===== src/rtl/bus_arbiter.sv =====
// Round-robin owner of a registered shared bus: hold limit per tenure while others wait,
// and one dead turnaround cycle on every handover.
module bus_arbiter #(
  parameter int N        = 4,
  parameter int DW       = 8,
  parameter int MAX_HOLD = 4,
  localparam int OW      = (N > 1) ? $clog2(N) : 1
) (
  input  logic            clk,
  input  logic            rstb,
  input  logic [N-1:0]    req,
  input  logic [N*DW-1:0] wdata,
  output logic [N-1:0]    gnt,
  output logic [OW-1:0]   owner,
  output logic [DW-1:0]   bus,
  output logic            bus_valid
);

  typedef enum logic [1:0] {IDLE, OWN, TURN} state_t;

  state_t          state_q, state_d;
  logic [N-1:0]    gnt_d;
  logic [OW-1:0]   owner_d;
  logic [OW-1:0]   last_q, last_d;
  logic [7:0]      cnt_q, cnt_d;
  logic [7:0]      cnt_inc;
  logic [DW-1:0]   bus_d;
  logic            bus_valid_d;
  logic            found;
  logic [OW-1:0]   win;
  logic [OW-1:0]   cand;
  logic            others;

  // First requester after the last owner, wrapping modulo N
  always_comb begin
    found = 1'b0;
    win   = '0;
    cand  = '0;
    for (int k = 1; k <= N; k++) begin
      cand = OW'((int'(last_q) + k) % N);
      if (!found && req[cand]) begin
        found = 1'b1;
        win   = cand;
      end
    end
  end

  assign others  = |(req & ~({{(N-1){1'b0}}, 1'b1} << owner));
  assign cnt_inc = cnt_q + 8'd1;

  always_comb begin
    state_d     = state_q;
    gnt_d       = gnt;
    owner_d     = owner;
    last_d      = last_q;
    cnt_d       = cnt_q;
    bus_d       = bus;
    bus_valid_d = 1'b0;
    case (state_q)
      IDLE, TURN: begin
        gnt_d = '0;
        if (found) begin
          state_d      = OWN;
          gnt_d[win]   = 1'b1;
          owner_d      = win;
          cnt_d        = '0;
        end else begin
          state_d = IDLE;
        end
      end
      OWN: begin
        if (!req[owner]) begin
          state_d = TURN;
          gnt_d   = '0;
          last_d  = owner;
        end else begin
          bus_d       = wdata[int'(owner)*DW +: DW];
          bus_valid_d = 1'b1;
          // With nobody waiting the limit simply restarts instead of forcing a gap
          if (cnt_inc == 8'(MAX_HOLD)) begin
            if (others) begin
              state_d = TURN;
              gnt_d   = '0;
              last_d  = owner;
            end else begin
              cnt_d = '0;
            end
          end else begin
            cnt_d = cnt_inc;
          end
        end
      end
      default: begin
        state_d = IDLE;
        gnt_d   = '0;
      end
    endcase
  end

  always_ff @(posedge clk or negedge rstb) begin
    if (!rstb) begin
      state_q   <= IDLE;
      gnt       <= '0;
      owner     <= '0;
      last_q    <= OW'(N - 1);
      cnt_q     <= '0;
      bus       <= '0;
      bus_valid <= 1'b0;
    end else begin
      state_q   <= state_d;
      gnt       <= gnt_d;
      owner     <= owner_d;
      last_q    <= last_d;
      cnt_q     <= cnt_d;
      bus       <= bus_d;
      bus_valid <= bus_valid_d;
    end
  end

endmodule


===== config.mk =====
export PLATFORM = asap7
export DESIGN_NAME = bus_arbiter
export DESIGN_NICKNAME = d
export VERILOG_FILES = /design/src/rtl/bus_arbiter.sv
export SDC_FILE = /design/constraint.sdc
export NUM_CORES = 1
export LEC_CHECK = 0
export CORE_AREA = 1 1 6.4 10.5
export CORNER = BC
export CTS_BUF_LIST = BUFx4_ASAP7_75t_R
export CTS_CLUSTER_DIAMETER = 10
export DETAILED_ROUTE_END_ITERATION = 12
export DIE_AREA = 0 0 7.4 11.5
export DONT_BUFFER_PORTS = 1
export PLACE_DENSITY_LB_ADDON = 0.08
export SLEW_MARGIN = 0
export SYNTH_ARGS = -nofsm -noshare
export SYNTH_HDL_FRONTEND = slang
export SYNTH_SLANG_ARGS = --single-unit

===== constraint.sdc =====
# times in ps, capacitances in fF
create_clock -name clk -period 190 [get_ports clk]
set_input_delay 9.5 -clock clk [delete_from_list [all_inputs] [get_ports clk]]
set_output_delay 9.5 -clock clk [all_outputs]
set_load 2 [all_outputs]

After elaboration in Yosys (flattened, before gate mapping)
Cells that the tools add are included.
- eq/ne operators: 10
- $lt $le $gt $ge: 7
- add/subtract/negate cells: 5
- muxes and demuxes: 40
- bitwise gates (word level): 2
- reduce and logical (&&, ||, !) cells: 16
- shift operators: 2
- operators with widths (kind ; count):
    8-bit two-way mux ; 4
    32-bit by 6-bit variable part select with 8-bit output ; 1
    2-bit two-way mux ; 10
    2-bit by 3-bit < comparator with 1-bit output (second input constant) ; 6
    4-bit two-way mux ; 4
    8-bit case mux with 2 select lines ; 1
    1-bit two-way mux ; 13
    1-bit binary-select mux with 2-bit select ; 5
    3-bit inequality test (second input constant) ; 3
    8-bit by 1-bit adder with 8-bit output (second input constant) ; 1
    8-bit by 3-bit equality test with 1-bit output (second input constant) ; 1
    4-bit case mux with 2 select lines ; 1
    2-bit inequality test (second input constant) ; 3
    2-bit AND reduction ; 3
    2-bit by 1-bit adder with 2-bit output (second input constant) ; 2
    2-bit adder (second input constant) ; 2
    4-bit AND ; 1
    1-bit logical AND ; 4
    4-bit inverter ; 1
    2-bit case mux with 2 select lines ; 1
    4-bit AND reduction ; 1
    4-bit OR reduction ; 1
    1-bit by 2-bit left shift with 4-bit output (first input constant) ; 1
    1-bit zero test ; 3
    other kinds (9) ; 9
- bits in registers: 27
- output and inout port bits: 15
- logic and storage cells: 89
- input bits: 38

Logic depth before layout (Yosys ltp)
Gate-level depths: netlist of the first run.
- word-level depth: 19
- depth in mapped cells: 8
- mapped depth without buffers: 5

Worst setup path before layout of the first run
No wires, ideal clock.
- kind: register to register
- start point: register owner[1]
- end point: register gnt[3]
- library setup time: 15.5 ps
- path buffers: 2
- setup slack: -10.8 ps
- cell stages (with the launch flop): 7
- arrival: 185.3 ps
- required time: 174.5 ps
- cell sequence: DFFASRHQNx1 -> BUFx3 -> OA211x2 -> OR3x2 -> BUFx6f -> AO21x2 -> OAI22x1
- cells in the longest elaborated chain, start to end: 6
- elaborated cells between the ends (all ways): 11
- those cells by class: eq/ne (2); shift (1); mux (4); bitwise (2); reduce/logical (2)
- ends and longest elaborated chain (element ; line ; RTL):
    from (decl) ; 14 ; output logic [OW-1:0] owner,
    from (signal assigned) ; 112 ; owner <= owner_d;
    1-bit by 2-bit left shift with 4-bit output ; 48 ; assign others = |(req & ~({{(N-1){1'b0}}, 1'b1} << owner));
    4-bit inverter ; 48 ;
    4-bit AND ; 48 ;
    4-bit OR reduction ; 48 ;
    3-bit inequality test (no line) ; - ;
    2-bit AND reduction (no line) ; - ;
    to (signal assigned) ; 111 ; gnt <= gnt_d;
    to (decl) ; 13 ; output logic [N-1:0] gnt,
Several ways; a longest one is shown, not always the timed one. The select of a mux whose other input is x is not followed.
A chain may end at the register's enable or synchronous reset.

Worst setup path after layout of the first run
- start point: register owner[0]
- end point: register last_q[1]
- cells in the longest elaborated chain, start to end: 6
- elaborated cells between the ends (all ways): 10
- those cells by class: eq/ne (2); shift (1); mux (3); bitwise (2); reduce/logical (2)
- ends and longest elaborated chain (element ; line ; RTL):
    1-bit by 2-bit left shift with 4-bit output ; 48 ;
    4-bit inverter ; 48 ;
    4-bit AND ; 48 ;
    4-bit OR reduction ; 48 ;
    2-bit inequality test (no line) ; - ;
    3-bit AND reduction (no line) ; - ;
    to (signal assigned) ; 105 ; last_q <= OW'(N - 1);
    to (signal assigned) ; 113 ; last_q <= last_d;
    to (decl) ; 24 ; logic [OW-1:0] last_q, last_d;
Several ways; a longest one is shown, not always the timed one. The select of a mux whose other input is x is not followed.

==> results of run 1 <==
report_power, final:
part	internal [uW]	switching (uW)
logic	455	502
clock network	40.1	67.3
registers	311	67.0
registers in the layout (all words and copies together) (netlist names):
register   flops
bus            8
owner          2
state_q        2
gnt            4
last_q         2
cnt_q          8
bus_valid      1
worst paths after layout:
path / cells past startpoint / endpoint / from
worst min register to register: 1 / gnt[3]$_DFFE_PN0P_ / gnt[3]$_DFFE_PN0P_
worst max-delay path: 5 / last_q[1]$_DFFE_PN1P_ / owner[0]$_DFFE_PN0P_
worst max register to register: 5 / last_q[1]$_DFFE_PN1P_ / owner[0]$_DFFE_PN0P_
worst min-delay path: 5 / bus[0]$_DFFE_PN0P_ / wdata[24]
min in group asynchronous: 5 / last_q[1]$_DFFE_PN1P_ / rstb
max in group asynchronous: 5 / cnt_q[5]$_DFFE_PN0P_ / rstb
kinds of logic after synthesis:
| kind of cell | synth area share |
|---|---|
| and+or+nand+nor | 0.244 |
| AOI/OAI and AO/OA | 0.272 |
| buffers and inverters | 0.121 |
| DFF | 0.361 |
| other | 0.00154 |
stage by stage:
| stage | power, uW | hold slack, ps |
|---|---|---|
| floorplan | 1130 | -16.3 |
| global placement | 1260 | -8.76 |
| detailed placement | 1270 | -10.8 |
| CTS | 1430 | 1.89 |
| global route | 1490 | 3.08 |
| finish | 1440 | 2.03 |
placed cells by master, fill, tap and decap left out, types with 2 or more instances in the layout:
cell type     n
AO221x1       2
NAND2x1      22
OAI22x1       2
OA21x2        4
INVx2         2
AO21x2        2
NOR3x1        3
AND2x2        6
AOI22x1       3
OA211x2      24
OR4x1         3
NOR2x1        4
AND3x1        8
AO221x2       2
OR3x1        17
OAI21x1       9
BUFx4         3
AO32x1        4
BUFx2        44
AND4x1        5
INVx1        48
AO21x1        7
DFFASRHQNx1  27
NAND3x1       2
BUFx6f        4
TIEHIx1      27
BUFx3        17
cell usage after synthesis, types with 5 or more instances:
library cell	number
OA211x2	24
AO21x1	8
AND4x1	5
AND2x2	6
INVx1	49
NAND2x1	22
DFFASRHQNx1	27
OR3x1	16
AND3x1	8
BUFx2	5
OAI21x1	9
worst reg2reg max path, delay by kind of cell (launching register included):
family | cells | stage delay [ps]
DFF | 1 | 52
and+or+nand+nor | 2 | 45
buffers and inverters | 1 | 21
AOI/OAI and AO/OA | 2 | 60
layout make-up:
type / instances / area [um2] / share of cell area
timing repair buffer: 65 / 5.28 / 0.146
sequential: 27 / 10.2 / 0.284
inverter: 50 / 2.23 / 0.0618
clock buffer: 3 / 0.306 / 0.00848
tie: 27 / 1.18 / 0.0327
clock inverter: 1 / 0.0583 / 0.00162
tap: 68 / 1.98 / 0.0549
multi-input combinational: 138 / 14.8 / 0.411
timing repair:
action                                  in CTS  in global routing
hold buffers                                44                  0
hold endpoints to repair                    39                  0
pin swaps                                    3                  5
gates resized for setup                      2                  4
gates cloned                                 1                  0
endpoints found under the setup margin       5                 11
setup buffers                                1                  0
per-layer routing:
layer / share of wire / track usage
M2: 0.28 / 0.170
M4: 0.10 / 0.0400
M3: 0.58 / 0.222
M7: 0 / 0
M5: 0.033 / 0.0283
M6: 0 / 0
==> run_results.csv, run 1 <==
group,metric,value,unit
run_status,status,"completed",
yosys,yosysTopAreaCellShare,0.361,
cells_and_area,area_growth,27.4,%
floorplanning,fp.coreArea,49.1,um2
route,avgRoutedWirePerCell,1.68,um
timing,fin_crit,189,ps
timing,finalSetupViolations,0,
placed_design,place_hpwl,469,um
cts,clk_latency,41,ps
worst_setup_path,cp_top_family,"compound AO/OA/AOI/OAI gates",
grt,grt_pass1_wl,1050,um
run,maxCapViolCount,0,
cells_and_area,diodes,0,
route,drc,0,
route,vias_per_cell,6.24,
cells_and_area,fin_area,36.1,um2
route,wirelength,635,um
power,leakage,0.0177,uW
cells_and_area,finish.utilization,0.735,
floorplanning,std_cell_rows,34,
worst_setup_path,crit_arrival,219,ps
yosys,synth_area,28.3,um2
timing,slew_headroom,0.746,
cts,cts_tree,"built",
worst_setup_path,start_kind,"flop",
cts,clk_pin_slew_worst_paths,22,ps
yosys,ys_async_sr_fraction,1.00,
timing,worstMarginPinSlew,81.2,ps
placed_design,place_inst,329,
yosys,synthCells,227,
cts,clock_path_buffers,2,
timing,period_share,0.996,
worst_setup_path,r2r_slack,0.7,ps
route,postRouteAntennaNets,0,
placed_design,dp_slack,-2.82,ps
cts,htree_num_levels,1,
yosys,ys_warn_count,1,
placed_design,gp_congestion,0.520,
cts,cts_root_buffer,"BUFx4",
worst_setup_path,critPathCaptureType,"flop",
grt,grt_overflow,0,
route,first_iter_violations,54,
yosys,syn_area_per_cell,0.125,um2
power,power_density,40000,nW/um2
grt,first_global_vias,2337,
worst_setup_path,cp_data_required_time,220,ps
cells_and_area,final_nets,350,
floorplanning,dieArea,85.1,um2
route,wl_m4,65,um
cts,cts_buffers,3,
yosys,synth.area.top_cells,"DFFASRHQNx1 (36%), OA211x2 (9.9%), INVx1 (7.6%), NAND2x1 (6.8%), OR3x1 (4.9%)",
yosys,synthDistinctLibCells,34,
min_path,min_path_type,"in2reg",
worst_setup_path,cp_cell_sequence,"BUFx6f > OR5x1 > OA211x2 > NAND3x1 > OA211x2",
route,routed-wl-m3,370,um
worst_setup_path,crit_top_cell,"OA211x2",
cts,cts.sinks,27,
floorplanning,pin_count,53,
worst_setup_path,crit_slowest_cell,"DFFASRHQNx1",
floorplanning,fp.dieH,11.5,um
power,ir_drop,13.9,mV
yosys,yosys_most_used_dff,"DFFASRHQNx1",
worst_setup_path,path_buf_inv,1,
timing,fmax,5280,MHz
cells_and_area,stdcell_count,379,
placed_design,place_area,32.1,um2
worst_setup_path,criticalPathCategory,"reg2reg",
timing,fin_ws,0.735,ps
yosys,seq_area_frac_synth,0.361,
placed_design,io_buffers,0,
timing,drv_slew,0,
grt,grt_use_total,0.0960,
route,dr.pass1.iters,4,
worst_setup_path,critPathMaxStageDelay,52,ps
route,vias,2365,
timing,finalHoldViolCount,0,
cells_and_area,drive_gt1_frac,0.363,
timing,rsz0062_at_grt,"yes",
timing,clock_skew,2.19,ps
floorplanning,die_w,7.40,um
cells_and_area,nFillCells,270,
grt,grt_max_degree,33,
worst_setup_path,cp_max_fo,11,
timing,setup_tns,0,ps
floorplanning,start_util,0.577,
yosys,ys_ff_latch,27,
route,drt-m2-wl,177,um
yosys,yosysTopAreaCell,"DFFASRHQNx1",
Note: power is estimated with default switching activity, not from simulation.
==> run 2, diff against run 1 <==
--- a/config.mk
+++ b/config.mk
@@ -13,6 +13,7 @@
 export DIE_AREA = 0 0 7.4 11.5
 export DONT_BUFFER_PORTS = 1
 export PLACE_DENSITY_LB_ADDON = 0.08
+export REMOVE_ABC_BUFFERS = 1
 export SLEW_MARGIN = 0
 export SYNTH_ARGS = -nofsm -noshare
 export SYNTH_HDL_FRONTEND = slang
==> run_results.csv, run 2 (same netlist as run 1, synthesis figures left out) <==
group,metric,value,unit
route,first_iter_violations,46,
grt,grt_max_degree,33,
cts,cts_buffers,3,
route,routed-wl-m3,388,um
power,power_frac_comb,0.665,
timing,drv_slew,0,
floorplanning,std_cell_rows,34,
route,wirelength,672,um
cts,cts.sinks,27,
route,dr.pass1.iters,4,
worst_setup_path,reg2reg_depth,7,
cts,clk_pin_slew_worst_paths,21,ps
worst_setup_path,cp_max_fo,9,
route,vias,2455,
cells_and_area,final_nets,351,
cells_and_area,nFillCells,259,
cells_and_area,drive_gt1_frac,0.365,
worst_setup_path,cp_data_required_time,219,ps
timing,period_share,1.01,
timing,fin_ws,-1.63,ps
placed_design,place_hpwl,484,um
grt,grt_use_total,0.0971,
worst_setup_path,critPathCaptureType,"flop",
run_status,status,"complete, but fails checks",
grt,grt_pass1_wl,1050,um
min_path,min_path_type,"in2reg",
power,p_sw_frac,0.435,
grt,first_global_vias,2310,
cells_and_area,most-common-layout-cells,"INVx1 (49), BUFx2 (43), DFFASRHQNx1 (27), TIEHIx1 (27), OA211x2 (24)",
timing,finalSetupViolations,11,
cts,clock_path_buffers,2,
timing,finalHoldViolCount,0,
timing,holdWs,2.66,ps
floorplanning,fp.coreArea,49.1,um2
route,postRouteAntennaNets,0,
timing,slew_headroom,0.757,
timing,clock_skew,2.31,ps
route,avgRoutedWirePerCell,1.77,um
worst_setup_path,start_kind,"flop",
floorplanning,pin_count,53,
power,ir_drop,15.3,mV
placed_design,io_buffers,0,
route,vias_per_cell,6.46,
power,p_switching,641,uW
floorplanning,dieArea,85.1,um2
floorplanning,die_w,7.40,um
route,drt-m2-wl,185,um
worst_setup_path,crit_arrival,220,ps
worst_setup_path,criticalPathCategory,"reg2reg",
floorplanning,fp.dieH,11.5,um
timing,setup_tns,-11.7,ps
run_status,violations,"negative setup slack",
cts,clk_latency,41,ps
cts,cts_root_buffer,"BUFx4",
timing,rsz0062_at_grt,"yes",
min_path,min_path_cells,5,
route,drc,0,
run,maxCapViolCount,0,
cells_and_area,layout_commonest_cell,"INVx1",
placed_design,place_area,32.3,um2
route,wl_m4,74,um
cts,htree_num_levels,1,
power,clock_power_share,0.078,
timing,worstMarginPinSlew,77.9,ps
power,power_density,40700,nW/um2
timing,fmax,5220,MHz
cells_and_area,area_growth,27.9,%
cells_and_area,diodes,0,
placed_design,gp_congestion,0.524,
grt,grt_overflow,0,
cells_and_area,fin_area,36.2,um2
power,seq_power_share,0.256,
power,intPower,833,uW
timing,fin_crit,192,ps
power,leakage,0.0180,uW
cts,cts_tree,"built",
floorplanning,start_util,0.577,
cells_and_area,top_regs,"bus (8), cnt_q (8), gnt (4)",
==> run 2: cell types whose count changed in the layout (fill, tap and decap cells not counted) <==
| cell | change |
|---|---|
| BUFx4 | +1 |
| INVx2 | -2 |
| INVx3 | -1 |
| OR3x1 | -1 |
| INVx5 | +1 |
| BUFx2 | -1 |
| INVx1 | +1 |
| BUFx3 | +3 |
==> run 2: power groups by stage <==
stage / sequential [uW] / clock [uW] / combinational, uW
after floorplan: 437 / 0 / 644
after global placement: 382 / 0 / 897
after detailed placement: 384 / 0 / 901
after CTS: 378 / 115 / 943
after global routing: 383 / 120 / 1020
final: 377 / 116 / 981
==> run 2: cell type report <==
class,count,area (um2),share of cell area
inverter,50,2.25,0.0619
tie,27,1.18,0.0326
sequential,27,10.2,0.282
clock buffer,4,0.408,0.0113
multi-input combinational,137,14.7,0.406
tap,68,1.98,0.0547
timing repair buffer,67,5.47,0.151
==> run 2: worst max-delay path, stage by stage, from the launching register on <==
cell and delay [ps]:
DFFASRHQNx1 45, BUFx6f 18, NAND2x1 6, OA211x2 27
OR3x2 35, BUFx6f 18, OR3x1 22, OAI21x1 6
==> run 2: routing by layer <==
layer  share of wire  track usage  vias to the layer above
M7                 0            0                        -
M6                 0            0                        0
M5             0.034       0.0279                        0
M4              0.11       0.0426                       30
M3              0.58        0.233                      182
M2              0.28        0.159                     1320
M1                 -            -                      923
==> run 2: metrics by stage <==
| step | utilization | total power, uW | setup slack [ps] | cells |
|---|---|---|---|---|
| after floorplan | - | 1080 | -95.6 | 241 |
| after global routing | 0.739 | 1520 | -5.75 | 380 |
| final | 0.739 | 1470 | -1.63 | 380 |
| after global placement | 0.658 | 1280 | 0.547 | 331 |
| after detailed placement | 0.658 | 1290 | -0.532 | 331 |
| after CTS | 0.732 | 1440 | -2.82 | 378 |
==> run 2: repair_timing <==
action	4_1_cts	5_1_grt
setup endpoints to repair	5	17
cloned	0	1
hold buffers	43	0
endpoints found under the hold margin	39	0
gates resized for setup	2	5
setup buffers	0	1
pin swaps	3	2
==> run 2: worst paths after layout <==
kind / start / endpoint / slack (ps)
max: owner[1]$_DFFE_PN0P_ / bus[4]$_DFFE_PN0P_ / -2
max reg2reg: owner[1]$_DFFE_PN0P_ / bus[4]$_DFFE_PN0P_ / -2
min: wdata[30] / bus[6]$_DFFE_PN0P_ / 3
max in group asynchronous: rstb / cnt_q[1]$_DFFE_PN0P_ / 147
min in group asynchronous: rstb / last_q[1]$_DFFE_PN1P_ / 6
min reg2reg: bus[2]$_DFFE_PN0P_ / bus[2]$_DFFE_PN0P_ / 38
==> run 3, diff against run 2 <==
--- a/config.mk
+++ b/config.mk
@@ -5,13 +5,13 @@
 export SDC_FILE = /design/constraint.sdc
 export NUM_CORES = 1
 export LEC_CHECK = 0
-export CORE_AREA = 1 1 6.4 10.5
+export BUFFER_PORTS_ARGS = -buffer_cell BUFx3_ASAP7_75t_R
+export CORE_AREA = 1 1 8 13.3
 export CORNER = BC
 export CTS_BUF_LIST = BUFx4_ASAP7_75t_R
 export CTS_CLUSTER_DIAMETER = 10
 export DETAILED_ROUTE_END_ITERATION = 12
-export DIE_AREA = 0 0 7.4 11.5
-export DONT_BUFFER_PORTS = 1
+export DIE_AREA = 0 0 9 14.3
 export PLACE_DENSITY_LB_ADDON = 0.08
 export REMOVE_ABC_BUFFERS = 1
 export SLEW_MARGIN = 0
==> run_results.csv, run 3 (same netlist as run 1, synthesis figures left out) <==
group,metric,value,unit
cts,cts.sinks,27,
worst_setup_path,r2r_slack,4,ps
cts,cts_buffers,3,
power,ir_drop,8.56,mV
timing,setup_tns,0,ps
worst_setup_path,cp_top_family,"compound AO/OA/AOI/OAI gates",
run_status,status,"complete, but fails checks",
floorplanning,pin_count,53,
grt,grt_max_degree,31,
route,postRouteAntennaNets,0,
cells_and_area,drive_gt1_frac,0.401,
cells_and_area,final_nets,368,
timing,finalHoldViolCount,2,
placed_design,place_hpwl,591,um
cts,clk_pin_slew_worst_paths,22,ps
route,first_iter_violations,58,
floorplanning,fp.coreArea,84.6,um2
route,vias,2381,
cts,clk_latency,42,ps
floorplanning,die_w,9,um
cts,clock_path_buffers,2,
cells_and_area,area_growth,37.6,%
placed_design,gp_congestion,0.520,
timing,fmax,5380,MHz
grt,first_global_vias,2314,
floorplanning,start_util,0.335,
route,dr.pass1.iters,2,
cells_and_area,diodes,0,
worst_setup_path,start_kind,"flop",
cells_and_area,layout_commonest_cell,"BUFx3",
power,leakage,0.0201,uW
route,vias_per_cell,5.68,
worst_setup_path,crit_slowest_cell,"DFFASRHQNx1",
timing,clock_skew,2.83,ps
timing,worstMarginPinSlew,94.9,ps
worst_setup_path,worstReg2RegStart,"owner[0]$_DFFE_PN0P_",
min_path,min_path_type,"in2async",
route,avgRoutedWirePerCell,1.71,um
placed_design,dp_slack,-6.44,ps
timing,fin_crit,186,ps
cells_and_area,top_regs,"bus (8), cnt_q (8), gnt (4)",
grt,grt_pass1_wl,1110,um
worst_setup_path,r2r-end,"cnt_q[7]$_DFFE_PN0P_",
placed_design,io_buffers,52,
timing,slew_headroom,0.704,
timing,finalSetupViolations,0,
run_status,violations,"negative hold slack",
cts,cts_tree,"built",
timing,rsz0062_at_grt,"no",
floorplanning,dieArea,129,um2
run,maxCapViolCount,0,
power,power_density,40500,nW/um2
worst_setup_path,critPathMaxStageDelay,51,ps
worst_setup_path,path_buf_inv,1,
timing,fin_ws,4.02,ps
grt,grt_overflow,0,
cells_and_area,most-common-layout-cells,"BUFx3 (77), INVx1 (49), DFFASRHQNx1 (27), TIEHIx1 (27), OA211x2 (24)",
floorplanning,fp.dieH,14.3,um
worst_setup_path,criticalPathCategory,"reg2reg",
timing,holdWs,-0.133,ps
timing,period_share,0.979,
cts,cts_root_buffer,"BUFx4",
grt,grt_use_total,0.0694,
cells_and_area,nFillCells,477,
worst_setup_path,cp_cell_sequence,"BUFx3 > OR5x1 > OA211x2 > AOI21x1 > AO22x1",
route,drc,0,
worst_setup_path,crit_arrival,216,ps
worst_setup_path,reg2reg_depth,5,
route,wirelength,718,um
worst_setup_path,cp_data_required_time,220,ps
worst_setup_path,critPathCaptureType,"flop",
cts,htree_num_levels,1,
timing,drv_slew,0,
worst_setup_path,cp_max_fo,6,
floorplanning,std_cell_rows,45,
run 3: cell type report:
cell class | instances | area, um2 | area share
Inverter | 50 | 2.22 | 0.0569
Tie cell | 27 | 1.18 | 0.0303
Multi-Input combinational cell | 137 | 14.8 | 0.379
Tap cell | 90 | 2.62 | 0.0673
Sequential cell | 27 | 10.2 | 0.263
Clock buffer | 3 | 0.306 | 0.00786
Clock inverter | 1 | 0.0875 | 0.00224
Timing Repair Buffer | 84 | 7.54 | 0.193
run 3: timing repair:
action,in CTS,in global routing
hold buffers,3,0
endpoints found under the hold margin,28,0
pin swaps,2,4
endpoints found under the setup margin,15,19
setup buffers,4,0
gates resized for setup,0,7
run 3: how the worst max path moves through the flow:
stage,depth (start not counted),end,slack (ps),from
6_report,5,cnt_q[7]$_DFFE_PN0P_,4,owner[0]$_DFFE_PN0P_
5_1_grt,5,gnt[0]$_DFFE_PN0P_,0.2,owner[0]$_DFFE_PN0P_
4_1_cts,7,cnt_q[5]$_DFFE_PN0P_,2,owner[1]$_DFFE_PN0P_
3_5_place_dp,5,gnt[1]$_DFFE_PN0P_,-6,owner[1]$_DFFE_PN0P_
3_3_place_gp,5,gnt[0]$_DFFE_PN0P_,-4,owner[1]$_DFFE_PN0P_
2_1_floorplan,5,gnt[0]$_DFFE_PN0P_,-96,owner[1]$_DFFE_PN0P_
run 3: power breakdown:
group	total [uW]	internal, uW	leakage (uW)	switching [uW]
registers	376	311	0.00296	64.9
logic	1090	555	0.0169	533
clock network	114	41.8	0.000294	71.7
total	1580	908	0.0201	670
run 3: metal layers:
layer	routed length, um	track usage
M2	229	0.119
M3	425	0.170
M4	36	0.0132
M5	26	0.0258
M6	0	0
M7	0	0
run 3: worst reg2reg max path: stages (launching register included):
cell and delay, ps:
DFFASRHQNx1 51, BUFx3 20, OR5x1 30, OA211x2 37, AOI21x1 18, AO22x1 20
run 3: per-stage QoR:
step / instance area, um2 / utilization / power, uW / hold slack, ps / instances
2_1_floorplan: 28.3 / - / 1080 / -16.3 / 241
3_3_place_gp: 37.7 / 0.445 / 1420 / 17.5 / 408
3_5_place_dp: 37.7 / 0.445 / 1420 / 17.8 / 408
4_1_cts: 38.7 / 0.457 / 1560 / 0.357 / 419
5_1_grt: 39.0 / 0.460 / 1640 / 0.430 / 419
6_report: 39.0 / 0.460 / 1580 / -0.133 / 419
